--- src/rtl/flit_queue.sv ---
//==============================================================================
// Module   : flit_queue (with package types)
// Brief    : First-word fall-through flit FIFO with valid/ready handshakes on
//            both sides and occupancy-based flow control.
// Revision : 1.0 - initial release
//==============================================================================
`default_nettype none

package types;
  typedef struct packed {
    logic [7:0]  src_id;
    logic [7:0]  dst_id;
    logic [15:0] payload;
  } flit_t;
endpackage

module flit_queue #(
  parameter int DEPTH = 4
) (
  input  logic         clk,
  input  logic         rst_n,
  input  types::flit_t pushed_flit,
  input  logic         pushed_flit_valid,
  output logic         pushed_flit_ready,
  input  logic         poped_flit_ready,
  output logic         poped_flit_valid,
  output types::flit_t poped_flit
);

  localparam int c_ptr_w = (DEPTH > 1) ? $clog2(DEPTH) : 1;
  localparam int c_cnt_w = c_ptr_w + 1;
  localparam logic [c_cnt_w-1:0] c_full  = c_cnt_w'(DEPTH);
  localparam logic [c_cnt_w-1:0] c_empty = '0;

  types::flit_t         r_mem [DEPTH];
  logic [c_ptr_w-1:0]   r_wr_ptr;
  logic [c_ptr_w-1:0]   r_rd_ptr;
  logic [c_cnt_w-1:0]   r_count;

  logic w_push;
  logic w_pop;

  // Flow control looks only at registered occupancy, so no ready/valid loop
  // can form between producer and consumer.
  assign pushed_flit_ready = (r_count != c_full);
  assign poped_flit_valid  = (r_count != c_empty);
  assign poped_flit        = poped_flit_valid ? r_mem[r_rd_ptr] : '0;

  assign w_push = pushed_flit_valid && pushed_flit_ready;
  assign w_pop  = poped_flit_ready  && poped_flit_valid;

  // Storage is deliberately left unreset; the count masks stale entries.
  always_ff @(posedge clk) begin
    if (w_push) begin
      r_mem[r_wr_ptr] <= pushed_flit;
    end
  end

  // DEPTH is a power of two, so pointer wrap is the natural binary overflow.
  always_ff @(posedge clk or negedge rst_n) begin
    if (!rst_n) begin
      r_wr_ptr <= '0;
      r_rd_ptr <= '0;
      r_count  <= '0;
    end else begin
      if (w_push) begin
        r_wr_ptr <= r_wr_ptr + 1'b1;
      end
      if (w_pop) begin
        r_rd_ptr <= r_rd_ptr + 1'b1;
      end
      if (w_push && !w_pop) begin
        r_count <= r_count + 1'b1;
      end else if (w_pop && !w_push) begin
        r_count <= r_count - 1'b1;
      end
    end
  end

endmodule

`default_nettype wire

--- config.mk ---
export PLATFORM = ihp-sg13g2
export DESIGN_NAME = flit_queue
export DESIGN_NICKNAME = d
export VERILOG_FILES = /design/src/rtl/flit_queue.sv
export SDC_FILE = /design/constraint.sdc
export NUM_CORES = 1
export LEC_CHECK = 0
export ABC_CLOCK_PERIOD_IN_PS = 2400
export BUFFER_PORTS_ARGS = -buffer_cell sg13g2_buf_2
export CAP_MARGIN = 20
export CORE_UTILIZATION = 30
export CTS_CLUSTER_DIAMETER = 30
export DETAILED_ROUTE_END_ITERATION = 8
export PLACE_DENSITY_LB_ADDON = 0.3
export SYNTH_ARGS = -nofsm -noshare
export SYNTH_HDL_FRONTEND = slang
export SYNTH_SLANG_ARGS = --single-unit
--- constraint.sdc ---
create_clock -name clk -period 2.4 [get_ports clk]
set_input_delay 0.48 -clock clk [delete_from_list [all_inputs] [get_ports clk]]
set_output_delay 0.48 -clock clk [all_outputs]
set_load 0.02 [all_outputs]
# Word level (Yosys, flattened, before mapping)

Memories as Yosys holds them, arrays and structs flattened.
Cells that the tools add are included.

Add/subtract/negate cells: 4
Equality and inequality tests: 1
Muxes and demuxes: 5
Reduce and logical (&&, ||, !) cells: 8

Operators by type and width:

| cell                                              | number |
|---|---|
| 2-to-1 mux 32 bit                                 | 1 |
| 2-to-1 mux 3 bit                                  | 2 |
| adder 2 x 1 -> 2 bit (second input constant)      | 2 |
| logical AND 1 bit                                 | 4 |
| adder 3 x 1 -> 3 bit (second input constant)      | 1 |
| != test 3 bit (second input constant)             | 1 |
| nonzero test 3 bit                                | 1 |
| subtractor 3 x 1 -> 3 bit (second input constant) | 1 |
| zero test 1 bit                                   | 2 |
| 2-to-1 mux 1 bit                                  | 2 |
| nonzero test 2 bit                                | 1 |

Register bits: 7
Memory bits (writable): 128
Input port bits: 36
Output and inout port bits: 34
Logic and storage cells: 22
Memories: 1

Memory list:

| memory | words | bits a word | read ports | clocked after Yosys merged registers in | write ports | line | RTL |
|---|---|---|---|---|---|---|---|
| r_mem  | 4     | 32          | 1          | 0                                       | 1           | 35   | `types::flit_t r_mem [DEPTH];` |

# Depth between registers and ports, before layout

Gate-level depths: netlist of run 1.

Depth in word-level cells: 6
Gate-level depth with buffers: 7
Gate-level depth less buffers: 5

# Worst setup path before layout of run 1

No wires, ideal clock.

Kind: register to output
From: register r_rd_ptr[0]
To: output poped_flit[22] (netlist name)
Data arrival time: 0.914 ns
Required time: 1.920 ns
Setup slack: 1.006 ns
Stages on the path, launching flop included: 5
Path buffers: 2
Cells stage by stage: dfrbpq_1 buf_2 buf_2 mux4_1 nor2b_1

RTL lines:

| element                  | line | RTL |
|---|---|---|
| start: declaration       | 37   | `logic [c_ptr_w-1:0] r_rd_ptr;` |
| start signal: assignment | 70   | `r_rd_ptr <= r_rd_ptr + 1'b1;` |
| end: declaration         | 27   | `output types::flit_t poped_flit` |

==> results of run 1 <==
-- synthesized netlist by cell type --
| cell type | n | area (µm²) |
|---|---|---|
| xnor2_1 | 3 | 43.5 |
| xor2_1 | 1 | 14.5 |
| nor3_1 | 2 | 18.1 |
| and2_1 | 1 | 9.07 |
| nor3_2 | 2 | 32.7 |
| buf_4 | 5 | 72.6 |
| mux4_1 | 32 | 1220 |
| inv_1 | 3 | 16.3 |
| buf_1 | 8 | 58.1 |
| nor2_1 | 1 | 7.26 |
| tiehi | 1 | 7.26 |
| a221oi_1 | 1 | 14.5 |
| mux2_1 | 127 | 2300 |
| dfrbpq_1 | 135 | 6610 |
| buf_2 | 6 | 54.4 |
| a21oi_1 | 4 | 36.3 |
| o21ai_1 | 2 | 18.1 |
| nand3_1 | 2 | 18.1 |
| and2_2 | 1 | 10.9 |
| nor2_2 | 1 | 10.9 |
| buf_8 | 10 | 236 |
| nand2_1 | 6 | 43.5 |
| nor2b_1 | 36 | 327 |
| nand2b_1 | 1 | 9.07 |
| mux2_2 | 2 | 39.9 |
| nor4_2 | 1 | 21.8 |
| and4_1 | 1 | 14.5 |
| a21o_1 | 1 | 12.7 |
| buf_16 | 1 | 45.4 |
-- cells by family after synthesis --
logic type                share of synthesized area [%]
muxes                                              31.5
DFF                                                58.4
and+or+nand+nor                                    4.61
buffers and inverters                              4.26
AOI/OAI and AO/OA                                 0.721
xor gates and xnor gates                          0.512
other                                            0.0641
-- registers in the layout, indices dropped and copies added (netlist names) --
name      flops
r_count       3
r_mem       128
r_rd_ptr      2
r_wr_ptr      2
-- stage by stage --
stage | cell area (µm²) | utilization, %
after detailed placement | 12700 | 34.1
final | 14300 | 38.2
after CTS | 14300 | 38.2
after global routing | 14300 | 38.2
after floorplan | 12300 | -
after global placement | 12700 | 34.1
-- cell type report --
type,instances,area (µm²),area share [%]
Tie cell,128,929,6.51
Clock buffer,49,1500,10.5
Timing Repair Buffer,107,951,6.66
Inverter,3,16.3,0.114
Clock inverter,7,38.1,0.267
Multi-Input combinational cell,228,4230,29.6
Sequential cell,135,6610,46.3
-- critical path: stages, from the launching register on --
cell	delay, ns
dfrbpq_1	0.35
buf_2	0.30
mux4_1	0.31
nor2b_1	0.09
buf_2	0.10
-- worst min path at each step --
stage / slack (ns) / to / startpoint
after CTS: 0.30 / r_mem[1][9] / pushed_flit[9]
after floorplan: 0.29 / r_wr_ptr[1] / r_wr_ptr[1]
final: 0.31 / r_mem[0][6] / r_mem[0][6]
after global placement: 0.31 / r_mem[2][27] / r_mem[2][27]
after detailed placement: 0.31 / r_mem[0][27] / r_mem[0][27]
after global routing: 0.28 / r_mem[3][20] / pushed_flit[20]
-- routing by layer --
| layer | routed length, µm | track usage, % | vias up |
|---|---|---|---|
| Metal5 | 0 | 0 | - |
| Metal4 | 112 | 0 | 0 |
| Metal3 | 9420 | 8.98 | 19 |
| Metal2 | 10300 | 12.0 | 1628 |
| Metal1 | - | - | 1971 |
-- where the power goes --
part	internal [mW]	switching [mW]	total, mW
registers	4.61	0.427	5.04
logic	1.96	1.36	3.32
clock network	1.98	0.818	2.80
==> impl_metrics.ini, run 1 <==
[timing]
post-route-min-period_ns = 2.00
tightest_slew_ns = 0.575
max_slew_margin_pct = 77.1
hold_viol = 0
holdWs_ns = 0.314
slew_violations = 0
grt_setup_unrepaired = no
fin_crit_sh_pct = 83.5
tns_ns = 0
setup_viol = 0
max_freq_ghz = 0.499
setup_ws_ns = 0.396
fanout_violations = 1
finClkSkew_ns = 0.0152

[clock_tree]
cts_htree_levels = 5
clk_latency_ns = 0.37
post_cts_resized = 0
postCtsSetupBuffers = 0
cts_tree = done
clkTransAtPathRegs_ns = 0.03
cts_sinks = 135
clockRootBuffer = buf_8
holdBufCountCts = 0
cts.path.max_buffers = 3
cts_buffers = 49

[synth]
seq_area_frac_synth_pct = 58.4
syn_area_um2 = 11300
synth.avg_cell_area_um2 = 28.5
synth-warning-count = 1
ys_ff_latch = 135
syn-instance-count = 397
synth_cell_types = 29

[placement]
io_buffer_count = 69
gp_congestion = 0.491
dp_hpwl_mm = 14.5
place_inst = 601
place_ws_ns = 0.582

[final_layout]
layout-drive-gt1-share_pct = 21.8
final_cells = 657
syn_to_final_growth_pct = 26.0
finalNetCount = 688
fillers = 2271
antenna_cells = 0
layout_common_cells = dfrbpq_1, tiehi, mux2_1
mostFrequentLayoutCell = dfrbpq_1

[worst_setup_path]
critPathMaxFanout = 8
rr_startpoint = r_count[1]
startpoint_type = flip-flop
rrSetupSlack_ns = 0.82
critPathCapture = poped_flit[13]
required_ns = 1.92
reg2reg_to = r_mem[0][29]
r2r_cells = 6
cp.arrival_ns = 1.52
endpoint_kind = output pin
startpoint = r_rd_ptr[0]
crit_type = flip-flop to output pin

[routing]
route.detailed.drc = 0
drtIter0Drc = 151
ant_nets = 0
vias_per_cell = 5.51
drt_first_pass_iters = 4
wl_per_cell_um = 30.2
num_vias = 3618
drt-total-wl_mm = 19.8

[floorplanning]
dieArea_um2 = 52600
rows = 51
io_pins = 70
core-area_um2 = 37400
die_w_um = 229
nWellTaps = 0
die_y_um = 229
start_util_pct = 30.3

[power_and_ir_drop]
power.total_mw = 11.2
p_leak_nw = 1540
ir_drop_v = 0.00777
powerDensity_nw_per_um2 = 782

[flow_run]
cap_violations = 0

[hold_path]
whs_path_depth = 1
hp-class = flip-flop to flip-flop

[global_routing]
overflow = 0
track_usage_pct = 5.18
grt_pass1_wl_mm = 30.3
antenna_found_initial = 0
grt_pass1_vias = 4178
grt_start_max_net_pins = 17

[run_status]
failed_checks = fanout limit
status = finished, violations left
Note: power is estimated with default switching activity, not from simulation.
==> run 2: changes to the inputs <==
--- a/config.mk
+++ b/config.mk
@@ -5,7 +5,7 @@
 export SDC_FILE = /design/constraint.sdc
 export NUM_CORES = 1
 export LEC_CHECK = 0
-export ABC_CLOCK_PERIOD_IN_PS = 2400
+export ABC_CLOCK_PERIOD_IN_PS = 1920
 export BUFFER_PORTS_ARGS = -buffer_cell sg13g2_buf_2
 export CAP_MARGIN = 20
 export CORE_UTILIZATION = 30
==> constraint.sdc (replaced) <==
create_clock -name clk -period 1.92 [get_ports clk]
set_input_delay 0.384 -clock clk [delete_from_list [all_inputs] [get_ports clk]]
set_output_delay 0.384 -clock clk [all_outputs]
set_load 0.02 [all_outputs]
==> run 2 against run 1 <==
The run still ends with fanout limit unresolved; wire length up 0.25%; sequential share of layout area fell by 0.32 points; total power is 26% higher; highest routed layer unchanged.
==> impl_metrics.ini, run 2 (same netlist as run 1, synthesis figures left out) <==
[routing]
ant_nets = 0
wl_per_cell_um = 30.2
drtIter0Drc = 98
route.detailed.drc = 0
num_vias = 3667
wl_metal2_mm = 10.3
drt-total-wl_mm = 19.9
drt_first_pass_iters = 4
metal3_length_mm = 9.53
route.metal4.wl_um = 46
vias_per_cell = 5.56

[floorplanning]
rows = 51
nWellTaps = 0
io_pins = 70
die_y_um = 229
dieArea_um2 = 52600
core-area_um2 = 37400
start_util_pct = 30.3
die_w_um = 229

[global_routing]
grt_pass1_wl_mm = 30.3
overflow = 0
antenna_found_initial = 0
track_usage_pct = 5.15
grt_pass1_vias = 4201
grt_start_max_net_pins = 17

[placement]
dp_hpwl_mm = 14.6
io_buffer_count = 69
gp_congestion = 0.488

[final_layout]
largest_register_ffs = 128
finalNetCount = 690
layout_common_cells = dfrbpq_1, tiehi, mux2_1
mostFrequentLayoutCell = dfrbpq_1
top_regs = r_mem (128), r_count (3)
fillers = 2248
syn_to_final_growth_pct = 26.9
layout-drive-gt1-share_pct = 22.3
antenna_cells = 0
largest-register = r_mem

[timing]
max_freq_ghz = 0.572
slew_violations = 0
tns_ns = 0
fin_crit_sh_pct = 91.0
fanout_violations = 1
hold_viol = 0
setup_viol = 0
grt_setup_unrepaired = no
tightest_slew_ns = 0.298
max_slew_margin_pct = 88.1
holdWs_ns = 0.233
post-route-min-period_ns = 1.75
finClkSkew_ns = 0.00532

[run_status]
status = finished, violations left
failed_checks = fanout limit

[hold_path]
hp-class = input pin to flip-flop
whs_path_depth = 2

[power_and_ir_drop]
clock_power_share_pct = 25.0
p_int_mw = 10.8
power.total_mw = 14.0
switching_power_mw = 3.25
p_seq_share_pct = 45.0
p_leak_nw = 1550
p_comb_share_pct = 30.0
powerDensity_nw_per_um2 = 975
ir_drop_v = 0.0145
switching_share_pct = 23.2

[worst_setup_path]
crit_type = flip-flop to output pin
critPathMaxFanout = 8
r2r_cells = 7
path_depth = 4
crit_path_top_delay_cell = dfrbpq_2
cp.arrival_ns = 1.36
crit_family = buffers and inverters
critPathBufInv = 2
endpoint_kind = output pin
critPathMaxStageDelay_ns = 0.29
crit_chain = buf_4, mux4_1, nor2b_1, buf_2
startpoint_type = flip-flop
required_ns = 1.54

[clock_tree]
cts_htree_levels = 5
cts_sinks = 135
clkTransAtPathRegs_ns = 0.03
clk_latency_ns = 0.37
clockRootBuffer = buf_8
cts_buffers = 49
cts_tree = done
cts.path.max_buffers = 3

[flow_run]
cap_violations = 0
## run 2: cell count changes in the layout (fill, tap and decap cells not counted), sizes merged
cell  before  now
buf      156  158
## run 2: worst paths after layout
check | startpoint | endpoint | slack, ns
min in group asynchronous | rst_n | r_rd_ptr[0] | 0.26
worst min register to register | r_mem[3][21] | r_mem[3][21] | 0.31
max in group asynchronous | rst_n | r_wr_ptr[1] | 1.64
worst min-delay path | pushed_flit[18] | r_mem[2][18] | 0.23
worst max register to register | r_count[1] | r_mem[1][13] | 0.50
worst max-delay path | r_rd_ptr[0] | poped_flit[13] | 0.17
## run 2: power by group through the flow
stage	combinational (mW)	sequential, mW	clock, mW
floorplan	3.30	6.09	0
global placement	4.23	6.30	0
detailed placement	4.25	6.35	0
CTS	4.27	6.32	3.55
global route	4.56	6.43	3.69
finish	4.21	6.31	3.50
## run 2: per-layer routing
layer	part of all wire [%]	track usage [%]
Metal2	52	11.9
Metal4	0.23	0
Metal5	0	0
Metal3	48	8.94
## run 2: final cells by class
class                   count  area, µm²  area share (%)
flip-flops and latches    135       6620            46.0
multi-input cells         228       4230            29.4
clock buffers              49       1500            10.5
repair buffers            109       1050            7.32
tie cells                 128        929            6.46
clock inverters             7       38.1           0.265
inverters                   3       16.3           0.114
## run 2: worst reg2reg max path, delay by kind of cell (launching register included)
kind / cells / stage delay (ns)
buffers and inverters: 3 / 0.50
AND/OR/NAND/NOR: 2 / 0.29
flip-flops: 1 / 0.19
multiplexers: 1 / 0.17
AO/OA/AOI/OAI: 1 / 0.14
## run 2: metrics by stage
stage,area [µm²],instances,setup WS (ns),utilization [%]
floorplan,12300,524,0.622,-
global placement,12800,601,0.353,34.3
detailed placement,12800,601,0.356,34.3
CTS,14400,657,0.0171,38.4
global route,14400,659,0.00922,38.5
finish,14400,659,0.173,38.5
## run 2: what timing repair did
action                                  in CTS  in global routing
endpoints found under the setup margin       9                 14
hold buffers                                 0                  0
setup buffers                                0                  2
pin swaps                                    0                  1
resized for setup                            1                  0
==> run 3: changes to the inputs <==
--- a/config.mk
+++ b/config.mk
@@ -11,7 +11,6 @@
 export CORE_UTILIZATION = 30
 export CTS_CLUSTER_DIAMETER = 30
 export DETAILED_ROUTE_END_ITERATION = 8
-export PLACE_DENSITY_LB_ADDON = 0.3
 export SYNTH_ARGS = -nofsm -noshare
 export SYNTH_HDL_FRONTEND = slang
 export SYNTH_SLANG_ARGS = --single-unit
==> run 3 against run 2 <==
Sequential power barely moved; register-to-register slack got worse by 0.09 ns; highest routed layer unchanged; core utilization is essentially flat; largest cell class unchanged; the flow still finishes with violations (fanout limit).
==> impl_metrics.ini, run 3 (same netlist as run 1, synthesis figures left out) <==
[global_routing]
grt_pass1_vias = 4217
track_usage_pct = 5.13
grt_start_max_net_pins = 17
antenna_found_initial = 0
grt_pass1_wl_mm = 30.4
overflow = 0

[routing]
vias_per_cell = 5.48
drtIter0Drc = 108
num_vias = 3648
drt-total-wl_mm = 19.8
wl_per_cell_um = 29.7
drt_first_pass_iters = 4
route.detailed.drc = 0
ant_nets = 0

[timing]
max_slew_margin_pct = 85.5
hold_viol = 0
tns_ns = 0
grt_setup_unrepaired = no
tightest_slew_ns = 0.363
slew_violations = 0
max_freq_ghz = 0.552
finClkSkew_ns = 0.00740
holdWs_ns = 0.233
post-route-min-period_ns = 1.81
fin_crit_sh_pct = 94.4
fanout_violations = 1
setup_viol = 0

[clock_tree]
clkTransAtPathRegs_ns = 0.02
holdBufCountCts = 0
cts_tree = done
cts_sinks = 135
clockRootBuffer = buf_8
clk_latency_ns = 0.37
cts_htree_levels = 5
cts.path.max_buffers = 3
cts_buffers = 49

[worst_setup_path]
crit_path_top_delay_cell = dfrbpq_1
critPathMaxStageDelay_ns = 0.31
critPathMaxFanout = 7
required_ns = 1.54
crit_type = flip-flop to output pin
startpoint_type = flip-flop
crit_top_cell = buf_1
endpoint_kind = output pin
critPathBufInv = 3
crit_family = buffers and inverters
cp.arrival_ns = 1.43
crit_chain = buf_1, buf_1, mux4_1, nor2b_1, buf_2

[flow_run]
cap_violations = 0

[run_status]
status = finished, violations left
failed_checks = fanout limit

[floorplanning]
start_util_pct = 30.3
nWellTaps = 0
die_y_um = 229
dieArea_um2 = 52600
rows = 51
die_w_um = 229
core-area_um2 = 37400
io_pins = 70

[hold_path]
hp-class = input pin to flip-flop

[final_layout]
antenna_cells = 0
stdcell_area_um2 = 14400
fillers = 2232
mostFrequentLayoutCell = dfrbpq_1
layout-drive-gt1-share_pct = 21.2
syn_to_final_growth_pct = 27.0
largest_register_ffs = 128
largest-register = r_mem
top_regs = r_mem (128), r_count (3)
layout_common_cells = dfrbpq_1, tiehi, mux2_1
fin_util_pct = 38.5
multi_input_area_um2 = 4230
finalNetCount = 697
regArea_um2 = 6620

[power_and_ir_drop]
p_leak_nw = 1550
powerDensity_nw_per_um2 = 974
ir_drop_v = 0.0262

[placement]
placed_cell_area_um2 = 12800
io_buffer_count = 69
dp_hpwl_mm = 14.8
gp_congestion = 0.477
## run 3: changes by cell type in the layout (fill, tap and decap cells not counted)
cell   previous run  this run
buf_1            19        32
buf_4            10         2
buf_2            77        78
buf_8            36        37
## run 3: report_power, final
group	internal [mW]	switching, mW	total, mW
logic	2.52	1.70	4.22
clock network	2.48	1.01	3.49
registers	5.77	0.540	6.31
## run 3: worst paths after layout
kind                                  from       endpoint  slack [ns]  depth (start not counted)
max                            r_rd_ptr[1]  poped_flit[9]        0.11                          5
min                        pushed_flit[11]   r_mem[1][11]        0.23                          2
max reg2reg                     r_count[1]   r_mem[0][14]        0.41                          7
min reg2reg                   r_mem[1][22]   r_mem[1][22]        0.31                          1
max in group asynchronous            rst_n    r_rd_ptr[1]        1.63                          1
min in group asynchronous            rst_n    r_wr_ptr[0]        0.27                          1
## run 3: timing repair
item                       in CTS  in global routing
setup endpoints to repair       9                  1
resized for setup               1                  1
setup buffers                   3                  0
pin swaps                       1                  0
## run 3: layout make-up
class | count | area share, %
Timing Repair Buffer | 116 | 7.39
Multi-Input combinational cell | 228 | 29.4
Tie cell | 128 | 6.45
Clock inverter | 7 | 0.265
Inverter | 3 | 0.113
Clock buffer | 49 | 10.5
Sequential cell | 135 | 46.0
## run 3: layer usage
| layer | up-vias | part of all wire (%) | global-route usage, % | wire [µm] |
|---|---|---|---|---|
| Metal1 | 1990 | - | - | - |
| Metal2 | 1648 | 55 | 12.5 | 10900 |
| Metal3 | 10 | 45 | 8.41 | 8870 |
| Metal4 | 0 | 0.26 | 0 | 52 |
| Metal5 | - | 0 | 0 | 0 |
## run 3: worst reg2reg max path, stage by stage, from the launching register on
cell and delay (ns):
dfrbpq_1 0.18, buf_1 0.16, nor2_2 0.06, and2_2 0.11
nor4_2 0.29, buf_2 0.19, buf_1 0.19, mux2_1 0.21
## run 3: through the flow
| stage | worst slack, ns | cells | power (mW) |
|---|---|---|---|
| 2_1_floorplan | 0.622 | 524 | 9.39 |
| 3_3_place_gp | 0.342 | 607 | 10.5 |
| 3_5_place_dp | 0.284 | 607 | 10.6 |
| 4_1_cts | 0.0754 | 666 | 14.2 |
| 5_1_grt | 0.00924 | 666 | 14.7 |
| 6_report | 0.108 | 666 | 14.0 |
